## src/rtl/vend_pkg.sv

```systemverilog
`default_nettype none
// +--------------------------------------------------------------------+
// | vend_pkg : coin codes shared by coin_acceptor and vending_machine   |
// | Rev 1.0                                                            |
// +--------------------------------------------------------------------+
package vend_pkg;

   localparam logic [1:0] COIN_NONE = 2'b00;
   localparam logic [1:0] COIN_5    = 2'b01;
   localparam logic [1:0] COIN_10   = 2'b10;

   // The FIFO stores one bit per coin: 0 = 5-unit, 1 = 10-unit.
   function automatic logic [1:0] coin_code(input logic is_ten);
      return is_ten ? COIN_10 : COIN_5;
   endfunction

endpackage
`default_nettype wire

```

## src/rtl/coin_debounce.sv

```systemverilog
`default_nettype none
// +--------------------------------------------------------------------+
// | coin_debounce : 2-flop synchroniser, debounce counter, rise detect |
// | Rev 1.0                                                            |
// +--------------------------------------------------------------------+
module coin_debounce #(
   parameter int DEBOUNCE_CYCLES = 4
) (
   input  logic clk,
   input  logic reset,
   input  logic raw_i,
   output logic rise_o
);

   localparam int CW = (DEBOUNCE_CYCLES > 2) ? $clog2(DEBOUNCE_CYCLES) : 1;
   localparam logic [CW-1:0] LAST_COUNT = CW'(DEBOUNCE_CYCLES - 1);

   logic          meta_q;
   logic          sync_q;
   logic          level_q;
   logic          level_d;
   logic          prev_q;
   logic [CW-1:0] cnt_q;
   logic [CW-1:0] cnt_d;

   // The level flips on the DEBOUNCE_CYCLES-th consecutive disagreeing sample.
   always_comb begin
      level_d = level_q;
      cnt_d   = '0;
      if (sync_q != level_q) begin
         if (cnt_q == LAST_COUNT) begin
            level_d = sync_q;
         end else begin
            cnt_d = cnt_q + 1'b1;
         end
      end
   end

   always_ff @(posedge clk or negedge reset) begin
      if (!reset) begin
         meta_q  <= 1'b0;
         sync_q  <= 1'b0;
         level_q <= 1'b0;
         prev_q  <= 1'b0;
         cnt_q   <= '0;
      end else begin
         meta_q  <= raw_i;
         sync_q  <= meta_q;
         level_q <= level_d;
         prev_q  <= level_q;
         cnt_q   <= cnt_d;
      end
   end

   assign rise_o = level_q & ~prev_q;

endmodule
`default_nettype wire

```

## src/rtl/coin_acceptor.sv

```systemverilog
`default_nettype none
// +--------------------------------------------------------------------+
// | coin_acceptor : debounced coin sensors queued into a paced emitter  |
// | Rev 1.0                                                            |
// +--------------------------------------------------------------------+
module coin_acceptor
   import vend_pkg::*;
#(
   parameter int DEBOUNCE_CYCLES = 4,
   parameter int FIFO_DEPTH      = 4
) (
   input  logic                        clk,
   input  logic                        reset,
   input  logic                        coin5_raw,
   input  logic                        coin10_raw,
   input  logic                        hold,
   output logic [1:0]                  in,
   output logic [$clog2(FIFO_DEPTH):0] pending,
   output logic                        overflow,
   output logic                        jam
);

   localparam int AW = $clog2(FIFO_DEPTH);
   localparam logic [AW:0] FULL_COUNT = (AW+1)'(FIFO_DEPTH);

   logic          rise5_w;
   logic          rise10_w;

   logic          mem_q [FIFO_DEPTH];
   logic [AW:0]   wr_ptr_q;
   logic [AW:0]   wr_ptr_d;
   logic [AW:0]   rd_ptr_q;
   logic [AW:0]   rd_ptr_d;
   logic [AW:0]   count_w;
   logic [AW:0]   pending_d;
   logic [AW:0]   pending_q;
   logic [1:0]    in_d;
   logic [1:0]    in_q;
   logic          overflow_d;
   logic          overflow_q;
   logic          jam_d;
   logic          jam_q;
   logic          empty_w;
   logic          full_w;
   logic          pop_w;
   logic          push_req_w;
   logic          push_w;

   coin_debounce #(.DEBOUNCE_CYCLES(DEBOUNCE_CYCLES)) u_deb5 (
      .clk    (clk),
      .reset  (reset),
      .raw_i  (coin5_raw),
      .rise_o (rise5_w)
   );

   coin_debounce #(.DEBOUNCE_CYCLES(DEBOUNCE_CYCLES)) u_deb10 (
      .clk    (clk),
      .reset  (reset),
      .raw_i  (coin10_raw),
      .rise_o (rise10_w)
   );

   // A pop in the same cycle frees a slot, so a push into a full FIFO still lands.
   always_comb begin
      count_w    = wr_ptr_q - rd_ptr_q;
      empty_w    = (count_w == '0);
      full_w     = (count_w == FULL_COUNT);
      pop_w      = ~empty_w & ~hold;
      push_req_w = rise5_w ^ rise10_w;
      push_w     = push_req_w & (~full_w | pop_w);
      jam_d      = rise5_w & rise10_w;
      overflow_d = push_req_w & full_w & ~pop_w;
      wr_ptr_d   = wr_ptr_q;
      rd_ptr_d   = rd_ptr_q;
      pending_d  = count_w;
      in_d       = COIN_NONE;
      if (pop_w) begin
         rd_ptr_d  = rd_ptr_q + 1'b1;
         pending_d = pending_d - 1'b1;
         in_d      = coin_code(mem_q[rd_ptr_q[AW-1:0]]);
      end
      if (push_w) begin
         wr_ptr_d  = wr_ptr_q + 1'b1;
         pending_d = pending_d + 1'b1;
      end
   end

   always_ff @(posedge clk) begin
      if (push_w) begin
         mem_q[wr_ptr_q[AW-1:0]] <= rise10_w;
      end
   end

   always_ff @(posedge clk or negedge reset) begin
      if (!reset) begin
         wr_ptr_q   <= '0;
         rd_ptr_q   <= '0;
         pending_q  <= '0;
         in_q       <= COIN_NONE;
         overflow_q <= 1'b0;
         jam_q      <= 1'b0;
      end else begin
         wr_ptr_q   <= wr_ptr_d;
         rd_ptr_q   <= rd_ptr_d;
         pending_q  <= pending_d;
         in_q       <= in_d;
         overflow_q <= overflow_d;
         jam_q      <= jam_d;
      end
   end

   assign in       = in_q;
   assign pending  = pending_q;
   assign overflow = overflow_q;
   assign jam      = jam_q;

endmodule
`default_nettype wire

```

## config.mk

```make
export PLATFORM = asap7
export DESIGN_NAME = coin_acceptor
export DESIGN_NICKNAME = d
export VERILOG_FILES = /design/src/rtl/vend_pkg.sv /design/src/rtl/coin_debounce.sv /design/src/rtl/coin_acceptor.sv
export SDC_FILE = /design/constraint.sdc
export NUM_CORES = 1
export LEC_CHECK = 0
export BUFFER_PORTS_ARGS = -buffer_cell BUFx4_ASAP7_75t_R
export CAP_MARGIN = 0
export CELL_PAD_IN_SITES_DETAIL_PLACEMENT = 0
export CELL_PAD_IN_SITES_GLOBAL_PLACEMENT = 2
export CORE_AREA = 2 2 9.8 10
export CORNER = TC
export CTS_CLUSTER_DIAMETER = 20
export DETAILED_ROUTE_END_ITERATION = 8
export DIE_AREA = 0 0 11.8 12
export GPL_ROUTABILITY_DRIVEN = 0
export HOLD_SLACK_MARGIN = 3.0
export PLACE_DENSITY_LB_ADDON = 0.1
export SYNTH_ARGS = -nofsm -noshare
export SYNTH_HDL_FRONTEND = slang
export SYNTH_SLANG_ARGS = --single-unit
```

## constraint.sdc

```tcl
# times in ps, capacitances in fF
create_clock -name clk -period 320 [get_ports clk]
set_input_delay 16 -clock clk [delete_from_list [all_inputs] [get_ports clk]]
set_output_delay 16 -clock clk [all_outputs]
set_load 1 [all_outputs]
```

# After elaboration in Yosys (flattened, before gate mapping)
# Memory sizes are Yosys's and may differ from the RTL's.
# Cells that the tools add are included.
dict set report totals {
  ff_bits 25
  latchBits 0
  mem_bits_rw 4
  rom_bits 0
  inputBits 5
  output_inout_bits 7
  word_cells 57
  memories 1
}
dict set report classes {
  n_addsub 7
  multipliers 0
  div 0
  magnitude_cmp 0
  n_eq_ne 5
  shifts 0
  n_mux 10
  bitwise 15
  reduce_logical 3
}
# memory words width read_ports rd_clocked_by_memory_dff wr line_no
set mem_list {}
lappend mem_list {mem_q 4 1 1 0 1 coin_acceptor.sv:29} ;# logic mem_q [FIFO_DEPTH];
# cell count
set op_table {}
lappend op_table {{$mux W2} 6}
lappend op_table {{$add A3 B1 Y3 const B} 3}
lappend op_table {{$and A1 B1 Y1} 7}
lappend op_table {{$mux W3} 2}
lappend op_table {{$not A1 Y1} 6}
lappend op_table {{$add A2 B1 Y2 const B} 2}
lappend op_table {{$eq A2 B2 Y1 const B} 2}
lappend op_table {{$reduce_and A2 Y1} 2}
lappend op_table {{$eq A3 B3 Y1 const B} 1}
lappend op_table {{$logic_not A3 Y1} 1}
lappend op_table {{$sub A3 B1 Y3 const B} 1}
lappend op_table {{$sub A3 B3 Y3} 1}
lappend op_table {{$mux W1} 2}
lappend op_table {{$ne A1 B1 Y1} 2}
lappend op_table {{$or A1 B1 Y1} 1}
lappend op_table {{$xor A1 B1 Y1} 1}

# Longest topological paths before layout
# Gate-level depths: netlist (run 1).
dict set report depth {
  word_depth 8
  depth_mapped 9
}

# Cells and area by module
# From an unflattened synthesis (run 1), not the netlist that was laid out.
dict set report hier_totals {
  cells_unflattened 134
  area_unflattened_um2 21.316
}
# mod instances cells_per_inst area_per_inst_um2 seq_area_each_um2
set by_module_without_submodules {}
lappend by_module_without_submodules {coin_acceptor 1 100 14.667 6.094}
lappend by_module_without_submodules {coin_debounce 2 17 3.324 2.274}

# Worst setup path before layout (run 1)
# No wires, ideal clock.
dict set report synth_timing {
  path_kind {reg2reg}
  start {register rd_ptr_q[0]}
  end {memory mem_q[2]}
  t_arrival_ps 342.8
  required_ps 298.8
  slack_ps -44.0
  path_stages_with_launch 10
  cell_sequence {DFFASRHQNx1 INVx1 AND2x2 FAx1 XNOR2x2 XOR2x2 AO32x1 BUFx6f OR4x1 OAI21x1}
}
dict set report synth_via {
  elab_chain_len 8
  word_cells_on_any_way 10
  classes_between {1 x add/sub; 1 x eq/ne; 2 x mux; 5 x bitwise; 1 x reduce/logical}
}
# item line_no
set synth_rtl {}
lappend synth_rtl {{start, declared} coin_acceptor.sv:32} ;# logic [AW:0] rd_ptr_q;
lappend synth_rtl {{start signal, assigned} coin_acceptor.sv:104} ;# rd_ptr_q <= rd_ptr_d;
lappend synth_rtl {{$sub A3 B3 Y3 (*)} coin_acceptor.sv:65} ;# count_w = wr_ptr_q - rd_ptr_q;
lappend synth_rtl {{$logic_not A3 Y1} coin_acceptor.sv:66} ;# empty_w = (count_w == '0);
lappend synth_rtl {{$not A1 Y1} coin_acceptor.sv:68} ;# pop_w = ~empty_w & ~hold;
lappend synth_rtl {{$and A1 B1 Y1} coin_acceptor.sv:68}
lappend synth_rtl {{$or A1 B1 Y1 (*)} coin_acceptor.sv:70} ;# push_w = push_req_w & (~full_w | pop_w);
lappend synth_rtl {{$and A1 B1 Y1 (*)} coin_acceptor.sv:70}
lappend synth_rtl {{$mux W1 (*)} coin_acceptor.sv:89} ;# if (push_w) begin
lappend synth_rtl {{$mux W1 (implied by the code) (*)} coin_acceptor.sv:90} ;# mem_q[wr_ptr_q[AW-1:0]] <= rise10_w;
lappend synth_rtl {{end, declared} coin_acceptor.sv:29}
# Every way passes the cells marked *; elsewhere a longest branch is shown, timed or not.

# Final worst setup path (run 1)
# Ends and elaborated chain as after synthesis.

==> out/metrics.yaml, run 1 <==
cts_tree: "built"
fmax_mhz: 3095
rows: 29
syn_to_final_growth_pct: 29.24
ys_types: 29
path_clk_slew_ps: 31
ant_nets: 0
grt_pass1_wl_um: 571
required_ps: 357
die_w_um: 11.80
holdWs_ps: 13.93
setup_tns_ps: -8.614
hold_class: "primary input to async pin"
layout_setup_ws_ps: -3.107
ys_ff_latch: 29
clk_path_buf_depth: 2
violations: "negative setup slack"
dp_cells: 236
htree_levels: 2
drv_cap: 0
rsz0062_at_grt: "true"
slowest_delay_ps: 63
fin_crit_sh_pct: 101.0
path_max_fanout: 8
num_antenna_cells: 0
cpMaxStageDelayCell: "DFFASRHQNx1"
hold_viol_final: 0
design.core.area_um2: 60.46
grt_pass1_vias: 1268
dpl_cell_area_um2: 26.38
cts.sinks: 29
skew_ps: 5.042
tightest_slew_ps: 111.9
drt_first_pass_iters: 3
maxSlewViolCount: 0
cts-root-buf: "BUFx2"
numCtsBuffers: 5
arrival_ps: 360
portBuffers: 11
grt_overflow: 0
grt_use_total_pct: 3.108
avgSynthCellArea_um2: 0.1617
synth-seq-area-share_pct: 48.41
start_util_pct: 36.36
num_vias: 1337
synth_cells: 136
first_iter_violations: 25
stdcell_count: 256
fin_nets: 203
drt-total-wl_um: 343
dieArea_um2: 141.6
dp_hpwl_um: 264.2
status: "finished, violations left"
grt_max_degree: 26
wl_per_cell_um: 1.340
insertion_delay_ps: 51
final_layout_size_suffix_gt1_share_pct: 41.92
setup_viol: 4
fin_area_um2: 28.42
min_period_ps: 323.1
path_class: "register to register"
synth_warnings: 1
die_y_um: 12
ioPinCount: 12
end_kind: "register"
slew_headroom_pct: 65.03
syn_area_um2: 21.99
drc: 0
path_cells: "INVx1 > AND2x2 > FAx1 > XNOR2x2 > XOR2x2 > AO32x1 > BUFx6f > OR4x1 > OAI21x1"
rr_worst_depth: 9
critPathLaunchType: "register"
via_per_inst: 5.223
[worst max-delay path: cells and delay by family, from the launching register on]
kind            cells  cell delay, ps
flops               1              63
xor+xnor            2              71
buf+inv             2              40
fa+ha+maj           1              23
compound gates      2              50
simple gates        2              62
[sequential cells by signal, indices dropped and copies added (netlist names), 2 cells and up]
signal         flops
u_deb10.cnt_q      2
u_deb5.cnt_q       2
wr_ptr_q           3
rd_ptr_q           3
pending            3
in                 2
mem_q              4
[placed cells by master, fill, tap and decap left out]
master       count
AND2x4           1
FAx1             1
INVx2            2
DFFHQNx1         4
OR4x1            3
AOI211x1         1
NOR2x1           8
NOR2x2           1
INVx1           18
AO32x1           1
AOI21x1          3
TIEHIx1         25
OA21x2           2
NOR3x2           1
BUFx2           13
BUFx6f           3
AND3x1           1
NOR3x1           2
AO21x1           1
DFFASRHQNx1     25
OAI21x1          7
BUFx4           11
OA211x2          8
AO21x2           1
XNOR2x2          8
BUFx3           13
NAND2x1          6
AND2x2           7
AND4x1           1
XOR2x2           7
AO211x2          2
OAI22x1          1
INVx4            1
BUFx10           2
XNOR2x1          1
OR3x1            6
[repair_timing]
action,in CTS,in global routing
pin swaps,10,7
gates resized for setup,0,3
setup buffers,4,0
hold endpoints to repair,27,0
setup endpoints to repair,4,10
hold buffers,8,0
[through the flow]
step	setup WS (ps)	util, %
final	-3.107	47.00
after CTS	-9.591	46.59
after floorplan	-41.56	-
after global routing	-11.27	47.00
after global placement	-3.917	43.62
after detailed placement	-7.696	43.62
[worst paths after layout]
kind                                    startpoint  slack [ps]                        to
setup reg to reg           rd_ptr_q[0]$_DFFE_PN0P_          -3        mem_q[2]$_DFFE_PP_
hold / removal                               reset          14        overflow$_DFF_PN0_
setup / recovery           rd_ptr_q[0]$_DFFE_PN0P_          -3        mem_q[2]$_DFFE_PP_
max in group asynchronous                    reset         276  u_deb10.meta_q$_DFF_PN0_
hold reg to reg            u_deb5.meta_q$_DFF_PN0_          46   u_deb5.sync_q$_DFF_PN0_
min in group clk                              hold          15        overflow$_DFF_PN0_
[layer usage]
layer	track usage (%)	part of all wire, %	wire, um	up-vias
M7	0	0	0	-
M6	0	0	0	0
M5	1.099	2.9	10	0
M4	1.478	6.4	22	9
M3	6.354	54	184	39
M2	6.202	37	127	757
M1	-	-	-	532
[area by class of cell]
| class | instances | area [um2] |
|---|---|---|
| Clock buffer | 7 | 0.7727 |
| Tap cell | 58 | 1.691 |
| Tie cell | 25 | 1.094 |
| Multi-Input combinational cell | 81 | 9.944 |
| Timing Repair Buffer | 35 | 3.281 |
| Inverter | 20 | 0.9040 |
| Fill cell | 317 | 32.05 |
| Clock inverter | 1 | 0.08748 |
| Sequential cell | 29 | 10.64 |
[cells in the mapped netlist, drive strengths merged]
cell type | instances | area [um2]
AND3 | 1 | 0.08748
BUF | 5 | 0.6561
NOR2 | 9 | 0.7873
OR4 | 3 | 0.3062
OAI22 | 1 | 0.1458
XNOR2 | 9 | 1.458
OR3 | 6 | 0.5249
XOR2 | 7 | 1.123
FA | 1 | 0.2041
OA211 | 8 | 0.9331
NAND2 | 6 | 0.5249
OA21 | 2 | 0.2041
AOI211 | 1 | 0.1750
AOI21 | 3 | 0.3499
OAI21 | 7 | 0.8165
AND4 | 1 | 0.1021
INV | 20 | 0.9040
DFFASRHQN | 25 | 9.477
AND2 | 8 | 0.7582
NOR3 | 3 | 0.4811
DFFHQN | 4 | 1.166
AO32 | 1 | 0.1166
AO211 | 2 | 0.4666
TIEHI | 1 | 0.04374
AO21 | 2 | 0.1750
[logic make-up after synthesis]
kind of cell | Yosys count | synth area share (%)
XOR/XNOR | 16 | 11.74
AND/OR/NAND/NOR | 37 | 16.25
flip-flops | 29 | 48.41
buffers and inverters | 25 | 7.095
AO/OA/AOI/OAI | 27 | 15.38
adder cells (fa/ha/maj) | 1 | 0.9284
other | 1 | 0.1989
Power of run 1 is left out: the tool's default activity adds up to more than one toggle a clock period on the data nets, which glitch-free logic cannot reach.
==> run 2: changes to the inputs <==
--- a/config.mk
+++ b/config.mk
@@ -15,7 +15,7 @@
 export DETAILED_ROUTE_END_ITERATION = 8
 export DIE_AREA = 0 0 11.8 12
 export GPL_ROUTABILITY_DRIVEN = 0
-export HOLD_SLACK_MARGIN = 3.0
+export HOLD_SLACK_MARGIN = 10.0
 export PLACE_DENSITY_LB_ADDON = 0.1
 export SYNTH_ARGS = -nofsm -noshare
 export SYNTH_HDL_FRONTEND = slang
==> constraint.sdc (replaced) <==
# times in ps, capacitances in fF
create_clock -name clk -period 320 [get_ports clk]
set_input_delay 32 -clock clk [delete_from_list [all_inputs] [get_ports clk]]
set_output_delay 32 -clock clk [all_outputs]
set_load 1 [all_outputs]
==> run 2 against run 1 <==
Against the previous run: critical path type unchanged; cell area shrank 0.51%; critical path depth unchanged; flip-flop and latch count stayed put; the flow still finishes with violations (negative setup slack); setup slack about the same; worst hold slack better by 4.2 ps; routed wire length decreased by 0.29%; highest routed layer unchanged; first-iteration DRC count increased by 4.0%; maximum frequency about the same.
==> out/metrics.yaml, run 2 (same netlist as run 1, synthesis figures left out) <==
first_iter_violations: 26  # was 25
grt_pass1_vias: 1261  # was 1268
cts-root-buf: "BUFx2"  # unchanged
start_util_pct: 36.36  # unchanged
path_max_fanout: 3  # was 8
setup_viol: 5  # was 4
stdcell_count: 254  # was 256
grt_max_degree: 26  # unchanged
syn_to_final_growth_pct: 28.58  # was 29.24%
cts_tree: "built"  # unchanged
rsz0062_at_grt: "true"  # unchanged
tightest_slew_ps: 110.1  # was 111.9 ps
htree_levels: 2  # unchanged
numCtsBuffers: 5  # unchanged
violations: "negative setup slack"  # unchanged
path_clk_slew_ps: 31  # about the same
critPathLaunchType: "register"  # unchanged
drv_cap: 0  # unchanged
required_ps: 357  # about the same
min_period_ps: 323.1  # about the same
layout_setup_ws_ps: -3.095  # was -3.107 ps
clk_path_buf_depth: 2  # unchanged
num_vias: 1331  # was 1337
grt_pass1_wl_um: 569  # was 571 um
design.core.area_um2: 60.46  # unchanged
final_layout_size_suffix_gt1_share_pct: 41.33  # was 41.92%
skew_ps: 4.194  # was 5.042 ps
portBuffers: 11  # unchanged
insertion_delay_ps: 51  # about the same
largest_reg_flops: 4  # unchanged
dp_cells: 236  # unchanged
drt_first_pass_iters: 2  # was 3
dp_hpwl_um: 264.2  # unchanged
path_class: "register to register"  # unchanged
cts.sinks: 29  # unchanged
arrival_ps: 360  # about the same
fin_crit_sh_pct: 101.0  # about the same
r2r_slack_ps: -3  # about the same
via_per_inst: 5.240  # was 5.223
hold_class: "primary input to register"  # was primary input to async pin
hold_viol_final: 0  # unchanged
ioPinCount: 12  # unchanged
drt-total-wl_um: 342  # was 343 um
fin_nets: 201  # was 203
dieArea_um2: 141.6  # unchanged
rows: 29  # unchanged
grt_overflow: 0  # unchanged
drc: 0  # unchanged
grt_use_total_pct: 3.103  # was 3.108%
mostFrequentLayoutCells: "25 x DFFASRHQNx1, 25 x TIEHIx1, 18 x INVx1"  # unchanged
fin_util_pct: 46.76  # was 47.00%
status: "finished, violations left"  # unchanged
end_kind: "register"  # unchanged
maxSlewViolCount: 0  # unchanged
slew_headroom_pct: 65.60  # was 65.03%
die_w_um: 11.80  # unchanged
ant_nets: 0  # unchanged
die_y_um: 12  # unchanged
fmax_mhz: 3095  # about the same
wl_per_cell_um: 1.346  # was 1.340 um
num_antenna_cells: 0  # unchanged
n_fill_cell: 318  # was 317
-- run 2: repair_timing --
action / 4_1_cts / 5_1_grt
resized for setup: 0 / 3
pin swaps: 10 / 7
endpoints found under the hold margin: 27 / 0
hold buffers: 6 / 0
endpoints found under the setup margin: 4 / 10
setup buffers: 4 / 0
-- run 2: final cells by class --
cell class	count	area, um2	area share, %
Timing Repair Buffer	33	3.135	11.09
Tap cell	58	1.691	5.982
Inverter	20	0.9040	3.198
Clock buffer	7	0.7727	2.733
Multi-Input combinational cell	81	9.944	35.17
Sequential cell	29	10.64	37.65
Clock inverter	1	0.08748	0.3094
Tie cell	25	1.094	3.868
-- run 2: layer usage --
layer	part of all wire [%]	vias to the layer above	GRT usage (%)	routed length, um
M7	0	-	0	0
M6	0	0	0	0
M5	3.2	0	1.155	11
M4	6.7	9	1.478	23
M3	52	39	6.312	178
M2	38	755	6.178	129
M1	-	528	-	-
-- run 2: final timing paths --
kind                                          from  depth (start not counted)                      end
max reg2reg                rd_ptr_q[0]$_DFFE_PN0P_                          9  rd_ptr_q[2]$_DFFE_PN0P_
max                        rd_ptr_q[0]$_DFFE_PN0P_                          9  rd_ptr_q[2]$_DFFE_PN0P_
min                                      coin5_raw                          3  u_deb5.meta_q$_DFF_PN0_
max in group asynchronous                    reset                          3  wr_ptr_q[1]$_DFFE_PN0P_
min reg2reg                u_deb5.meta_q$_DFF_PN0_                          1  u_deb5.sync_q$_DFF_PN0_
min in group asynchronous                    reset                          3       overflow$_DFF_PN0_
-- run 2: worst max-delay path: stages, from the launching register on --
cell	delay, ps
DFFASRHQNx1	63
INVx1	14
AND2x2	24
FAx1	23
XNOR2x2	43
BUFx3	19
XNOR2x2	30
AO21x2	29
OR3x1	32
XOR2x2	34
-- run 2: metrics by stage --
| stage | TNS, ps | hold slack, ps | worst slack (ps) | cell area [um2] |
|---|---|---|---|---|
| floorplan | -260.7 | 10.84 | -41.56 | 23.05 |
| global placement | -8.113 | 44.71 | -3.917 | 26.38 |
| detailed placement | -14.45 | 44.85 | -7.696 | 26.38 |
| CTS | -29.47 | 16.42 | -9.591 | 28.02 |
| global route | -69.33 | 13.00 | -11.27 | 28.27 |
| finish | -9.083 | 18.12 | -3.095 | 28.27 |
Power of run 2 is left out for the same reason.
==> run 3: changes to the inputs <==
==> constraint.sdc (replaced) <==
# times in ps, capacitances in fF
create_clock -name clk -period 260 [get_ports clk]
set_input_delay 26 -clock clk [delete_from_list [all_inputs] [get_ports clk]]
set_output_delay 26 -clock clk [all_outputs]
set_load 1 [all_outputs]
==> run 3 against run 2 <==
Against the previous run: worst hold slack improved by 5.9 ps; largest cell class unchanged; sequential share of layout area fell by 1.2 points; cell area up 3.4%; the flow still finishes with violations (negative setup slack); routed wire length up 1.5%; core utilization increased by 1.6 points.
==> out/metrics.yaml, run 3 (same netlist as run 1, synthesis figures left out) <==
status: "finished, violations left"  # unchanged
violations: "negative setup slack"  # unchanged
grt_use_total_pct: 3.240  # was 3.103%
tightest_slew_ps: 109.5  # was 110.1 ps
critPathLaunchType: "register"  # unchanged
setup_viol: 16  # was 5
num_antenna_cells: 0  # unchanged
drt-total-wl_um: 347  # was 342 um
fin_crit_sh_pct: 125.8  # was 101.0%
path_delay_family: "XOR/XNOR gates"  # unchanged
fin_util_pct: 48.35  # was 46.76%
maxUsedRoutingLayer: "M5"  # unchanged
ioPinCount: 12  # unchanged
maxSlewViolCount: 0  # unchanged
fin_nets: 213  # was 201
cts_tree: "built"  # unchanged
hold_viol_final: 0  # unchanged
insertion_delay_ps: 51  # about the same
layout_setup_ws_ps: -67.14  # was -3.095 ps
slowest_delay_ps: 64  # was 63 ps
num_vias: 1372  # was 1331
cts.sinks: 29  # unchanged
path_class: "register to register"  # unchanged
ant_nets: 0  # unchanged
path_max_fanout: 9  # was 3
m2Wirelength_um: 133  # was 129 um
drv_cap: 0  # unchanged
slew_headroom_pct: 65.77  # was 65.60%
final_layout_size_suffix_gt1_share_pct: 44.23  # was 41.33%
path_cells: "INVx1 > AND2x2 > FAx1 > XNOR2x2 > XOR2x2 > AO32x1 > BUFx6f > OR4x1 > OAI21x1"  # was INVx1 > AND2x2 > FAx1 > XNOR2x2 > BUFx3 > XNOR2x2 > AO21x2 > OR3x1 > XOR2x2
hold_class: "primary input to async pin"  # was primary input to register
skew_ps: 5.060  # was 4.194 ps
end_kind: "register"  # unchanged
routed-wl-m4_um: 20  # was 23 um
wl_per_cell_um: 1.305  # was 1.346 um
largest_reg_flops: 4  # unchanged
htree_levels: 2  # unchanged
via_per_inst: 5.158  # was 5.240
dp_hpwl_um: 262.9  # was 264.2 um
holdWs_ps: 24.00  # was 18.12 ps
numCtsBuffers: 5  # unchanged
mostFrequentLayoutCells: "25 x DFFASRHQNx1, 25 x TIEHIx1, 20 x BUFx3"  # was 25 x DFFASRHQNx1, 25 x TIEHIx1, 18 x INVx1
m3WireLength_um: 182  # was 178 um
cts-root-buf: "BUFx2"  # unchanged
cpMaxStageDelayCell: "DFFASRHQNx1"  # unchanged
path_buf_inv: 2  # unchanged
die_w_um: 11.80  # unchanged
drt_first_pass_iters: 3  # was 2
drc: 0  # unchanged
grt_pass1_vias: 1310  # was 1261
portBuffers: 11  # unchanged
grt_pass1_wl_um: 596  # was 569 um
first_iter_violations: 46  # was 26
start_util_pct: 36.36  # unchanged
design.core.area_um2: 60.46  # unchanged
rsz0062_at_grt: "true"  # unchanged
dieArea_um2: 141.6  # unchanged
min_period_ps: 327.1  # was 323.1 ps
arrival_ps: 366  # was 360 ps
place_ws_ps: -68.15  # was -7.696 ps
required_ps: 298  # was 357 ps
grt_overflow: 0  # unchanged
fmax_mhz: 3057  # was 3095 MHz
die_y_um: 12  # unchanged
path_clk_slew_ps: 29  # was 31 ps
grt_max_degree: 26  # unchanged
syn_to_final_growth_pct: 32.96  # was 28.58%
rows: 29  # unchanged
clk_path_buf_depth: 2  # unchanged
## run 3: cell types whose count changed in the layout (fill, tap and decap cells not counted)
cell | before | now
BUFx2 | 11 | 13
BUFx3 | 13 | 20
BUFx6f | 3 | 6
AND2x2 | 7 | 6
NOR3x2 | 1 | 0
BUFx10 | 2 | 0
AND2x4 | 1 | 2
INVx3 | 0 | 1
NOR3x1 | 2 | 3
BUFx8 | 0 | 1
## run 3: what timing repair did
item | in CTS | in global routing
endpoints found under the setup margin | 16 | 16
endpoints found under the hold margin | 27 | 0
pin swaps | 12 | 1
setup buffers | 6 | 1
hold buffers | 8 | 0
gates resized for setup | 4 | 3
## run 3: worst min-delay path, stage by stage
cell and delay (ps):
BUFx2 13, BUFx4 21, BUFx2 53
## run 3: per-stage QoR
step / instances / instance area, um2 / setup TNS (ps)
detailed placement: 245 / 27.22 / -810.5
global route: 266 / 29.23 / -1080
global placement: 245 / 27.22 / -766.7
CTS: 266 / 29.17 / -913.4
finish: 266 / 29.23 / -895.5
floorplan: 160 / 23.05 / -1132
## run 3: cell type report
class	instances	area, um2
Multi-Input combinational cell	81	9.871
Tap cell	58	1.691
Timing Repair Buffer	45	4.330
Inverter	20	0.9040
Fill cell	307	31.23
Clock inverter	2	0.1604
Sequential cell	29	10.64
Clock buffer	6	0.5395
Tie cell	25	1.094
## run 3: per-layer routing
layer | GRT usage, % | vias up
M1 | - | 553
M6 | 0 | 0
M3 | 6.458 | 32
M4 | 1.506 | 11
M2 | 6.572 | 776
M5 | 1.296 | 0
M7 | 0 | -
## run 3: path summary, 6_finish.rpt
| path | start | slack [ps] | cells past startpoint | to |
|---|---|---|---|---|
| worst max-delay path | rd_ptr_q[0]$_DFFE_PN0P_ | -67 | 9 | mem_q[2]$_DFFE_PP_ |
| worst min-delay path | reset | 24 | 3 | overflow$_DFF_PN0_ |
| worst max register to register | rd_ptr_q[0]$_DFFE_PN0P_ | -67 | 9 | mem_q[2]$_DFFE_PP_ |
| worst min register to register | u_deb10.meta_q$_DFF_PN0_ | 44 | 1 | u_deb10.sync_q$_DFF_PN0_ |
| max in group asynchronous | reset | 207 | 3 | rd_ptr_q[0]$_DFFE_PN0P_ |
| min in group clk | hold | 27 | 2 | overflow$_DFF_PN0_ |
Power of run 3 is left out for the same reason.
